**config.mk**
```make
export PLATFORM = asap7
export DESIGN_NAME = fetch_sequencer
export DESIGN_NICKNAME = d
export VERILOG_FILES = /design/src/rtl/fetch_sequencer.sv
export SDC_FILE = /design/constraint.sdc
export NUM_CORES = 1
export LEC_CHECK = 0
export ABC_AREA = 1
export BUFFER_PORTS_ARGS = -buffer_cell BUFx2_ASAP7_75t_R
export CORE_MARGIN = 1.2
export CORE_UTILIZATION = 50
export CORNER = BC
export CTS_BUF_LIST = BUFx2_ASAP7_75t_R BUFx4_ASAP7_75t_R BUFx8_ASAP7_75t_R
export CTS_CLUSTER_DIAMETER = 20
export DETAILED_ROUTE_END_ITERATION = 8
export PLACE_DENSITY = 0.89
export RECOVER_POWER = 50
export SLEW_MARGIN = 40
export SYNTH_ARGS = -nofsm -noshare
export SYNTH_HDL_FRONTEND = slang
export SYNTH_SLANG_ARGS = --single-unit
```
**constraint.sdc**
```tcl
# times in ps, capacitances in fF
create_clock -name clk -period 230 [get_ports clk]
set_clock_uncertainty 20 [all_clocks]
set_input_delay 23 -clock clk [delete_from_list [all_inputs] [get_ports clk]]
set_output_delay 23 -clock clk [all_outputs]
set_load 2 [all_outputs]
```
**src/rtl/fetch_sequencer.sv**
```systemverilog
// Fetch/issue/update sequencer steering the 6-bit program counter.
// Fetches over req/ack, offers the IR over valid/ready, then commits the PC.
module fetch_sequencer #(
  parameter int unsigned AW       = 6,
  parameter int unsigned IW       = 8,
  parameter int unsigned MAX_WAIT = 15
) (
  input  logic          clk,
  input  logic          rst,
  input  logic [AW-1:0] pc,
  output logic          pc_inc,
  output logic          pc_we,
  output logic [AW-1:0] pc_offset,
  output logic [AW-1:0] imem_addr,
  output logic          imem_req,
  input  logic          imem_ack,
  input  logic [IW-1:0] imem_rdata,
  output logic [IW-1:0] ir,
  output logic          ir_valid,
  input  logic          exec_ready,
  input  logic          zero_flag,
  output logic          halted,
  output logic          fault
);

  localparam int unsigned CW = $clog2(MAX_WAIT + 1);

  typedef enum logic [2:0] {
    S_IDLE,
    S_FETCH,
    S_ISSUE,
    S_UPDATE,
    S_HALT,
    S_FAULT
  } state_e;

  state_e          state_q, state_d;
  logic [IW-1:0]   ir_q, ir_d;
  logic [CW-1:0]   wait_cnt_q, wait_cnt_d;
  logic [1:0]      ir_class;
  logic            is_halt;
  logic            taken;

  assign ir_class = ir_q[IW-1:IW-2];
  assign is_halt  = (ir_class == 2'b11) && (ir_q[AW-1:0] == {AW{1'b1}});
  assign taken    = (ir_class == 2'b10) || ((ir_class == 2'b01) && zero_flag);

  always_ff @(posedge clk or posedge rst) begin
    if (rst) begin
      state_q    <= S_IDLE;
      ir_q       <= '0;
      wait_cnt_q <= '0;
    end else begin
      state_q    <= state_d;
      ir_q       <= ir_d;
      wait_cnt_q <= wait_cnt_d;
    end
  end

  always_comb begin
    state_d    = state_q;
    ir_d       = ir_q;
    wait_cnt_d = wait_cnt_q;
    unique case (state_q)
      S_IDLE:  state_d = S_FETCH;
      S_FETCH: begin
        // An ack in the final allowed cycle still wins over the timeout.
        if (imem_ack) begin
          ir_d       = imem_rdata;
          wait_cnt_d = '0;
          state_d    = S_ISSUE;
        end else if (wait_cnt_q == CW'(MAX_WAIT - 1)) begin
          wait_cnt_d = CW'(MAX_WAIT);
          state_d    = S_FAULT;
        end else begin
          wait_cnt_d = wait_cnt_q + CW'(1);
        end
      end
      S_ISSUE: begin
        if (exec_ready) state_d = S_UPDATE;
      end
      S_UPDATE: state_d = is_halt ? S_HALT : S_FETCH;
      S_HALT:   state_d = S_HALT;
      S_FAULT:  state_d = S_FAULT;
      default:  state_d = S_IDLE;
    endcase
  end

  always_comb begin
    pc_inc    = 1'b0;
    pc_we     = 1'b0;
    pc_offset = '0;
    imem_addr = '0;
    imem_req  = 1'b0;
    ir_valid  = 1'b0;
    halted    = 1'b0;
    fault     = 1'b0;
    unique case (state_q)
      S_FETCH: begin
        imem_req  = 1'b1;
        imem_addr = pc;
      end
      S_ISSUE:  ir_valid = 1'b1;
      S_UPDATE: begin
        pc_we     = 1'b1;
        pc_offset = ir_q[AW-1:0];
        pc_inc    = !taken;
      end
      S_HALT:  halted = 1'b1;
      S_FAULT: fault  = 1'b1;
      default: ;
    endcase
  end

  assign ir = ir_q;

endmodule

```
==> results list, run 1 <==
- Power spread over the standard cell area amounts to 7362 mW/mm2.
* Yosys synthesis warning count: 1
* Cell taking the most area after synthesis: DFFASRHQNx1
* DR WL/cell: 1.416 um
- Setup violations remaining at the end of the flow were counted as 0.
- GRT Total Usage: 7.036%
* Total negative slack for setup checks: 0 ps
- Setup repair after global routing missed its margin: no
* Ordered cell list for the critical path: INVx1 > AND3x2 > OA21x2 > BUFx2
* M2 Routed Length: 90 um
- Number of nets in the layout: 210
- TritonCTS created 3 clock buffers.
* Critical path required time: 187 ps
- For this design the static power due to leakage is 0.01297 uW.
- Counting flops and latches in the post-synthesis netlist gives 15.
- After detailed routing, the number of vias per cell comes to about 5.3.
- Wire length reported by the detailed router: approximately 320 um
- The final count of pins violating max slew is 0.
- Number of max-cap violations: 0
- After the flow finishes, the layout carries non-filler instances totaling approximately 230.
* Sequential element share of the synthesized area: about two fifths
- The netlist uses 17 different library cells.
- CTS saw 15 sinks.
- In the detailed route, the total length drawn on M3 is about 170 um.
* Family with the most delay on the worst path: flip-flops
* Total length of routed M4 wires: between 20 and 30 um
- Timing analysis after detailed placement gives a worst setup slack of approximately 32 ps.
- After technology mapping, the gate count stands at 110.
- Number of primary I/O pins: 45
* Global-route wire length before repair: 530 um
- Entering global routing, the biggest net connects 18 pins.
* Initial cell density of the core: 55.04%
- Count of filler cells inserted in the layout: between 100 and 150
- The worst path meets setup with around 15 ps of slack.
- The detailed router finished its first iteration with 12 violations.
* Fmax: 4.658 GHz
- For this run, design rule violations remaining after detail routing come to 0.
* Layout Area Growth over Synthesis: 46.16%
- Sorting the synthesized cells by area gives the leading types as DFFASRHQNx1 41%, NAND2x1 11%, AND2x2 9.5%.
- The longest clock path from root to sink contains 2 buffers.
* Slowest library cell on the worst path: DFFASRHQNx1
- Root buffer cell: BUFx2
- The min-delay analysis places its worst path in the category in2async.
- The flow ran to the end, and the final reports show no timing, DRC or antenna violations.
- Each instance of the synthesized netlist takes up on average between 0.1 and 0.15 um2.
- Gr ovfl total: 0
- Length of the first detailed-routing pass in iterations: 2
* Worst-Skew Late Latency: roughly 32 ps
* Area inside the core boundary: approximately 25 um2
- The worst-case IR drop observed on VDD is 3494 uV.
- Hold is met by 1.918 ps.
- Final Hold Vio Count: 0
- The die covers roughly 59 um2.
- Std-Cell Rows: 18
- Quantity of I/O buffers inserted on ports: 44
- Post-route cell area: 20.27 um2
- Number of cells after detailed placement: 201
- For this block, the via count after detailed routing is 1194.
* Critical Path Fanout Max: 10
* Longest individual stage delay on the worst path: 55 ps
- The setup path with the least slack is of type reg2out.
* RD Place Congestion: 0.4780
* Clock slew seen by the registers of the worst setup and hold paths: 19 ps
* Area after detailed placement: 18.41 um2
- After synthesis, the largest area contributor takes up 41.01% of total cell area.
- Dividing the final minimum period by the clock period gives 93.35%.
- Antenna cell count: 0
* Share of final-layout standard cells stronger than drive strength 1: 52.63%
- Area of the mapped netlist: between 10 and 15 um2
- From bottom edge to top edge, the die measures approximately 7.7 um.
- Measured against its own limit, the worst slew margin works out to ~70%.
- Type of element capturing the critical path: output pin
- Number of global-route vias before repair: 1261
- CTS built an H-tree with a depth of 1.
* TritonCTS clock tree: done
- Die span in x: approximately 7.7 um
- STA puts the critical path data arrival time at about 170 ps.
- Least-Margin Pin Slew: between 90 and 100 ps
* Number of buffers and inverters on the critical path: 2
- Count of antenna-violating nets left after detailed routing: 0
- After legalization and detailed placement, the total HPWL measured ~240 um.
- Final Critical Period: 214.7 ps
- STA classifies the critical path startpoint as a flop.
==> synth_stat cells (all sizes together) <==
library cell,instances
AND2,15
AND3,1
AO21,3
AOI21,4
BUF,3
DFFASRHQN,15
INV,18
NAND2,19
NOR2,14
NOR3,1
OA21,11
OAI21,4
OR2,1
TIEHI,1
==> cells in the final DEF (no fill, tap or decap), types with 2 or more instances in the layout <==
cell          n
INVx1        18
OAI21x1       4
DFFASRHQNx1  15
TIEHIx1      15
AO21x1        3
AND2x2       15
NAND2x1      17
AOI21x1       4
NAND2x2       2
BUFx2        68
NOR2x1       13
OA21x2       11
==> kinds of logic after synthesis <==
kind of cell | share of synthesized area, %
buffers and inverters | 7.992
flip-flops | 41.01
AO/OA/AOI/OAI | 16.72
AND/OR/NAND/NOR | 33.96
other | 0.3155
==> per-layer routing <==
metal	vias to the layer above	part of all wire [%]	track usage [%]
M7	-	0	0
M6	0	0	0
M5	0	9.1	3.760
M4	37	8.4	2.611
M3	75	54	16.10
M2	606	28	11.60
M1	476	-	-
==> per-stage QoR <==
step / util, % / total power (uW)
final: 80.44 / 149.2
after global routing: 80.44 / 153.7
after CTS: 80.09 / 149.0
after detailed placement: 73.09 / 89.74
after global placement: 73.09 / 89.58
after floorplan: - / 82.01
==> worst register-to-register path, stage delays in order (launching register included) <==
cell         delay, ps
DFFASRHQNx1         58
NAND2x2             16
NOR2x2              22
NAND2x2             39
OA21x2              28
==> where the power goes <==
group	total (uW)	switching, uW	internal (uW)
sequential	75.3	0	75.3
combinational	19.9	8.88	11.0
clock	54.0	30.8	23.2
total	149	39.7	110
==> registers in the layout, summed over array words and instances (netlist names) <==
name and flops:
wait_cnt_q 4, state_q 3, ir 8
==> repair_timing <==
| item | in CTS | in global routing |
|---|---|---|
| setup buffers | 1 | 0 |
| cloned | 0 | 0 |
| gates resized for setup | 0 | 1 |
| setup endpoints to repair | 7 | 7 |
| pin swaps | 0 | 0 |
| endpoints found under the hold margin | 27 | 1 |
| hold buffers | 19 | 1 |
==> cell type report <==
cell class | count | area (um2) | share of cell area, %
multi-input combinational | 73 | 7.042 | 34.75
tap | 36 | 1.050 | 5.180
clock buffer | 4 | 0.2916 | 1.439
timing repair buffer | 65 | 4.753 | 23.45
sequential | 15 | 5.686 | 28.06
inverter | 18 | 0.7873 | 3.885
tie | 15 | 0.6561 | 3.237
==> final timing paths <==
path                                     from  cells past startpoint             to  slack [ps]
worst min register to register  wait_cnt_q[1]                      1  wait_cnt_q[1]          25
min in group clk                   exec_ready                      6     state_q[2]           6
max in group asynchronous                 rst                      3     state_q[2]         171
worst min-delay path                      rst                      3  wait_cnt_q[3]           2
worst max-delay path               state_q[1]                      4         pc_inc          15
worst max register to register     state_q[2]                      4          ir[4]          34
(Power assumes the default switching activity.)
==> run 2, diff against run 1 <==
Settings changed: CTS_BUF_LIST BUFx2_ASAP7_75t_R BUFx4_ASAP7_75t_R BUFx8_ASAP7_75t_R to BUFx4_ASAP7_75t_R BUFx8_ASAP7_75t_R.
==> run 2 against run 1 <==
Effect of this change:
- fmax decreased by 4.6%
- largest power group unchanged
- final cell count increased by 0.88%
- non-clock buffer count increased by 2
- die area unchanged
- clock-buffer cell count unchanged
- critical path type unchanged
- worst hold slack got worse by 0.79 ps
- critical path depth unchanged
- combinational power increased by 2%
- clock power increased by 36%
- final area increased by 1.4%
- first-iteration DRC count decreased by 42%
- total power increased by 14%
==> results list, run 2 (synthesis results as in run 1) <==
* Switching share of total power: 24.25% (-2.3 points)
- Number of buffers inserted during clock tree synthesis: 3 (unchanged)
- DRC Markers: 0 (unchanged)
- GRT Total Usage: 7.467% (+0.43 points)
- The first-pass GRT wire length is 555 um (+4.7%).
* RD Place Congestion: 0.4780 (unchanged)
- TritonCTS sink count: 15 (unchanged)
* DR WL/cell: 1.482 um (+4.7%)
* Fmax: 4.444 GHz (-4.6%)
- The total number of placement rows came to 18 (unchanged).
- PwrDens: 8256 mW/mm2 (+12%)
- The maximum fanout along the worst path was 10 (unchanged).
- Length of the first detailed-routing pass in iterations: 2 (unchanged)
* Number of DRC violations after detailed-routing iteration 0: 7 (-5)
* Number of global-route vias before repair: 1253 (-0.63%)
- Total die area: 58.77 um2 (unchanged)
- Quantity of I/O buffers inserted on ports: 44 (unchanged)
- Leakage power of the design: 0.01325 uW (+2.1%)
* Setup crit start kind: flop
- The antenna diode instance count is 0 (unchanged).
* Initial cell density of the core: 55.04% (unchanged)
- Setup repair after global routing missed its margin: no
- The overflow left after global routing is 0 (unchanged).
- The required time of the critical path is 187 ps (about the same).
- The total wire length was 338 um (+5.6%).
- Relative to the synthesized area, the layout overhead comes to 48.16%.
- The half-perimeter wire length of the detailed placement result came to 243.8 um (unchanged).
- The area of the core was 25.19 um2 (unchanged).
- Max VDD drop: 3809 uV (+9.0%)
- Most frequent standard cell in the layout excluding fill and tap cells: BUFx2
- The post-detailed-route via-to-cell ratio is 5.342 (+1.1%).
* Vias: 1218 (+2.0%)
- By startpoint and endpoint, the worst setup path is classified as reg2out.
- The tightest min-delay check is of the in2reg type.
* Slew headroom: 71.18% (about the same)
* Least-Margin Pin Slew: 92.22 ps (-0.1930 ps)
* Max FFs per register: 8 (unchanged)
- Share of final-layout standard cells stronger than drive strength 1: 53.13% (+0.49 points)
- Count of filler cells inserted in the layout: 123 (-8.2%)
- The endpoint arrival time on the critical path was 182 ps (+10 ps).
- R2R setup slack: 28 ps (-6 ps)
* Final Hold Vio Count: 0 (unchanged)
* Worst-Skew Late Latency: 37 ps (+6 ps)
- The minimum clock period came to 225.0 ps (+10.32 ps).
- Pin count of the biggest net entering global routing: 18 (unchanged)
- The count of max-cap constraint violations was 0 (unchanged).
- Commonest cells after routing, fill and taps aside: 65 x BUFx2, 18 x INVx1, 17 x NAND2x1
* Die Y-Extent: 7.666 um (unchanged)
- The part of the total power dissipated in sequential elements is 44.6% (-5.9 points).
- The switching component of the power was 41.14 uW (+3.7%).
- The clock slew at the register clock pins of the worst setup and hold paths came to 14 ps (-5 ps).
- The final number of setup-violating endpoints came to 0 (unchanged).
- The portion of total power attributed to the clock network is 43.4% (+7.2 points).
- Outcome: finished, final reports clean
* TritonCTS clock tree: done
- Root buffer cell: BUFx4
* Max Root-Sink Buffers: 2 (unchanged)
- The final count of pins violating max slew is 0 (unchanged).
* Final core utilization: 81.54% (+1.1 points)
* Type of element capturing the critical path: output pin
* Die span in x: 7.666 um (unchanged)
- Internal: 128.5 uW (+17%)
- The net count of the finished layout came to 212 (+0.95%).
* Total negative slack for setup checks: 0 ps (unchanged)
* Max H-tree Level: 1 (unchanged)
- The count of antenna-violating nets left after detailed routing is 0 (unchanged).
- The I/O pin total came to 45 (unchanged).
* Share of the clock period used by the worst path after layout: 97.83% (+4.5 points)
- The combinational group share of total power is 11.9% (-1.4 points).
==> run 2: worst paths after layout <==
kind / start / to / cells after the start
hold / removal: exec_ready / state_q[2] / 6
hold reg to reg: wait_cnt_q[1] / wait_cnt_q[1] / 1
max in group asynchronous: rst / wait_cnt_q[0] / 4
setup reg to reg: state_q[0] / ir[4] / 5
setup / recovery: state_q[0] / pc_inc / 4
min in group asynchronous: rst / ir[0] / 4
==> run 2: timing repair <==
item | CTS | global route
cloned | 0 | 0
setup buffers | 0 | 2
gates resized for setup | 1 | 0
setup endpoints to repair | 7 | 7
hold buffers | 21 | 0
hold endpoints to repair | 27 | 0
==> run 2: area by class of cell <==
cell class                      instances  area, um2  share of cell area, %
Clock buffer                            4     0.4082                  1.987
Inverter                               18     0.7873                  3.833
Multi-Input combinational cell         73      7.042                  34.28
Sequential cell                        15      5.686                  27.68
Tap cell                               36      1.050                  5.110
Tie cell                               15     0.6561                  3.194
Timing Repair Buffer                   67      4.913                  23.92
==> run 2: per-stage QoR <==
stage | hold WS [ps] | worst slack (ps) | instances | cell area [um2] | power [uW]
floorplan | 5.337 | 54.50 | 124 | 14.48 | 82.01
global placement | 19.34 | 34.71 | 201 | 18.41 | 89.58
detailed placement | 19.42 | 32.12 | 201 | 18.41 | 89.74
CTS | 1.820 | 0.3349 | 226 | 20.37 | 168.3
global route | 2.611 | 0.009701 | 228 | 20.54 | 173.9
finish | 1.127 | 4.982 | 228 | 20.54 | 169.6
==> run 2: per-layer routing <==
metal  track usage [%]  vias to the layer above  part of all wire (%)  wire length [um]
M7                   0                        -                     0                 0
M6                   0                        0                     0                 0
M5               3.688                        0                   8.6                29
M4               2.329                       38                   8.0                27
M3               16.96                       86                    55               185
M2               13.13                      614                    28                94
M1                   -                      480                     -                 -
==> run 2: worst max-delay path, stage by stage (launching register included) <==
cell and delay (ps):
DFFASRHQNx1 56, INVx1 17, AND3x2 36, OA21x2 19
BUFx2 15
==> run 2: power by group through the flow <==
| stage | Combinational (uW) | Sequential (uW) | Clock, uW |
|---|---|---|---|
| after floorplan | 4.37 | 77.6 | 0 |
| after global placement | 11.9 | 77.7 | 0 |
| after detailed placement | 12.1 | 77.7 | 0 |
| after CTS | 19.7 | 75.8 | 72.9 |
| after global routing | 21.3 | 75.7 | 76.9 |
| final | 20.3 | 75.7 | 73.6 |
==> run 3, diff against run 2 <==
--- a/constraint.sdc
+++ b/constraint.sdc
@@ -5,2 +5,2 @@
 set_output_delay 23 -clock clk [all_outputs]
-set_load 2 [all_outputs]
+set_load 5 [all_outputs]
==> run 3 against run 2 <==
Effect of this change:
- routed wire length fell by 0.89%
- total power fell by 4.4%
- combinational power barely moved
- sequential power barely moved
- final cell count fell by 0.44%
- core utilization fell by 0.52 points
- worst setup slack improved by 0.30 ps
- critical endpoint unchanged
- largest power group unchanged
==> results list, run 3 (synthesis results as in run 1) <==
* Worst Path Class, Setup: reg2out
* Switching Power: 42.55 uW (+3.4%)
* Length of the first detailed-routing pass in iterations: 2 (unchanged)
- The most critical setup path has its startpoint at state_q[1].
- DR WL/cell: 1.476 um (-0.45%)
- Slowest library cell on the worst path: DFFASRHQNx1
* Clock group share of total power: 40.9% (-2.5 points)
* Std-Cell Rows: 18 (unchanged)
- Worst Setup Slack, final: 5.285 ps (+0.3030 ps)
- The final-report hold violation count is 0 (unchanged).
- Critical Path Fanout Max: 10 (unchanged)
* TritonCTS clock tree: done
* Initial cell density of the core: 55.04% (unchanged)
- The number of global-route vias before repair is 1264 (+0.88%).
- Wire length reported by the detailed router: 335 um (-0.89%)
- Outcome: finished, final reports clean
- Number of pins with negative max-slew slack in the final report: 0 (unchanged)
- The post-detailed-route via-to-cell ratio came to 5.458 (+2.2%).
- The chip width came to 7.666 um (unchanged).
- Launch point of the worst hold path: imem_ack
- The peak per-stage delay on the critical path came to 54 ps (-2 ps).
- The number of DRC markers in iteration 0 is 15 (+8).
* Share of final-layout standard cells stronger than drive strength 1: 52.88% (-0.25 points)
* Setup crit start kind: flop
- Slew headroom: 71.47% (+0.28 points)
- Area inside the core boundary: 25.19 um2 (unchanged)
* Global-route wire length before repair: 559 um (+0.72%)
- The net count of the finished layout was 211 (-0.47%).
- Ordered cell list for the critical path: INVx1 > AND3x2 > OA21x2 > BUFx2
- The ratio of final minimum period to clock period was 97.70% (-0.13 points).
* Internal: 119.6 uW (-6.9%)
- The final sum of negative setup slack was 0 ps (unchanged).
- Final Critical Period: 224.7 ps (-0.3030 ps)
- PwrDens: 7946 mW/mm2 (-3.8%)
- The area of the die was 58.77 um2 (unchanged).
- Critical path required time: 187 ps (about the same)
- Max H-tree Level: 1 (unchanged)
- The later-pin clock latency in the skew report was 37 ps (about the same).
* Commonest cells after routing, fill and taps aside: 65 x BUFx2, 18 x INVx1, 17 x NAND2x1
- The count of max-cap constraint violations was 0 (unchanged).
- The maximum VDD drop came to 4682 uV (+23%).
- Total half-perimeter wirelength after legalization and detailed placement: 243.6 um (about the same)
- RD Place Congestion: 0.4782 (about the same)
* Critical R2R Launch: state_q[1]
- The part of the total power dissipated in sequential elements is 46.7% (+2.1 points).
* Root buffer cell: BUFx4
- Antenna cell count: 0 (unchanged)
- Hold/Removal Path Class: in2reg
* Die Y-Extent: 7.666 um (unchanged)
* Number of primary I/O pins: 45 (unchanged)
- The number of buffers inserted during clock tree synthesis was 3 (unchanged).
* Fmax: 4.450 GHz (+0.13%)
- Gr ovfl total: 0 (unchanged)
- Quantity of I/O buffers inserted on ports: 44 (unchanged)
* Post-route cell area: 20.41 um2 (-0.64%)
- Setup repair after global routing missed its margin: no
- The combinational group share of total power is 12.5% (+0.6 points).
- The instance area at placement is 18.41 um2 (unchanged).
- The static leakage came to 0.01310 uW (-1.1%).
* Type of element capturing the critical path: output pin
- The endpoint arrival time on the critical path is 182 ps (about the same).
- The maximum number of pins on one net before global-route repair is 18 (unchanged).
- Count of antenna-violating nets left after detailed routing: 0 (unchanged)
- Most frequent standard cell in the layout excluding fill and tap cells: BUFx2
- The TritonCTS sink count came to 15 (unchanged).
- Vias: 1239 (+1.7%)
* Final setup fails: 0 (unchanged)
* GRT Total Usage: 7.343% (-0.12 points)
* Least-Margin Pin Slew: 91.31 ps (-0.9110 ps)
- The post-place setup slack came to 27.76 ps (-4.367 ps).
- Max FFs per register: 8 (unchanged)
- Clock slew seen by the registers of the worst setup and hold paths: 15 ps (about the same)
- Relative to the synthesized area, the layout overhead comes to 47.21%.
- Max Root-Sink Buffers: 2 (unchanged)
* Count of filler cells inserted in the layout: 124 (+0.81%)
- DRC Markers: 0 (unchanged)
- Switching share of total power: 26.24% (+2.0 points)
-- run 3: stage by stage --
step                total power [uW]  hold WS (ps)  util, %  instances
detailed placement             89.66         19.52    73.09        201
global route                   165.0         1.755    81.02        227
CTS                            160.7         1.571    81.02        227
finish                         162.2        0.8294    81.02        227
global placement               89.58         19.34    73.09        201
floorplan                      82.01         5.337        -        124
-- run 3: layer usage --
layer / GRT usage [%] / wire length (um) / vias up
M1: - / - / 478
M2: 13.13 / 97 / 629
M3: 16.43 / 176 / 94
M4: 2.117 / 31 / 38
M5: 3.905 / 30 / 0
M6: 0 / 0 / 0
M7: 0 / 0 / -
-- run 3: path summary, 6_finish.rpt --
check | end | slack [ps] | cells after the start
max in group asynchronous | state_q[2] | 165 | 4
min | wait_cnt_q[1] | 0.8 | 4
max reg2reg | ir[3] | 32 | 4
min reg2reg | wait_cnt_q[1] | 25 | 1
min in group asynchronous | wait_cnt_q[3] | 8 | 4
max | pc_inc | 5 | 4
-- run 3: power groups by stage --
stage               combinational, uW  clock, uW  sequential (uW)
floorplan                        4.37          0             77.6
global placement                 11.9          0             77.7
detailed placement               12.0          0             77.7
CTS                              19.6       65.4             75.7
global route                     21.2       68.1             75.7
finish                           20.2       66.3             75.7
-- run 3: timing repair --
| item | in CTS | in global routing |
|---|---|---|
| gates resized for setup | 1 | 0 |
| hold buffers | 21 | 0 |
| setup buffers | 1 | 0 |
| setup endpoints to repair | 8 | 0 |
| endpoints found under the hold margin | 27 | 0 |
-- run 3: critical path, delay by kind of cell (launching register included) --
kind | cells | cell delay (ps)
flip-flops | 1 | 54
AND/OR/NAND/NOR | 1 | 35
AO/OA/AOI/OAI | 1 | 19
buffers and inverters | 2 | 34
-- run 3: layout make-up --
class | instances | area, um2 | area share [%]
multi-input cells | 73 | 7.042 | 34.50
inverters | 18 | 0.7873 | 3.857
clock buffers | 3 | 0.3062 | 1.500
well taps | 36 | 1.050 | 5.143
flip-flops and latches | 15 | 5.686 | 27.86
tie cells | 15 | 0.6561 | 3.214
repair buffers | 66 | 4.826 | 23.64
clock inverters | 1 | 0.05832 | 0.2857
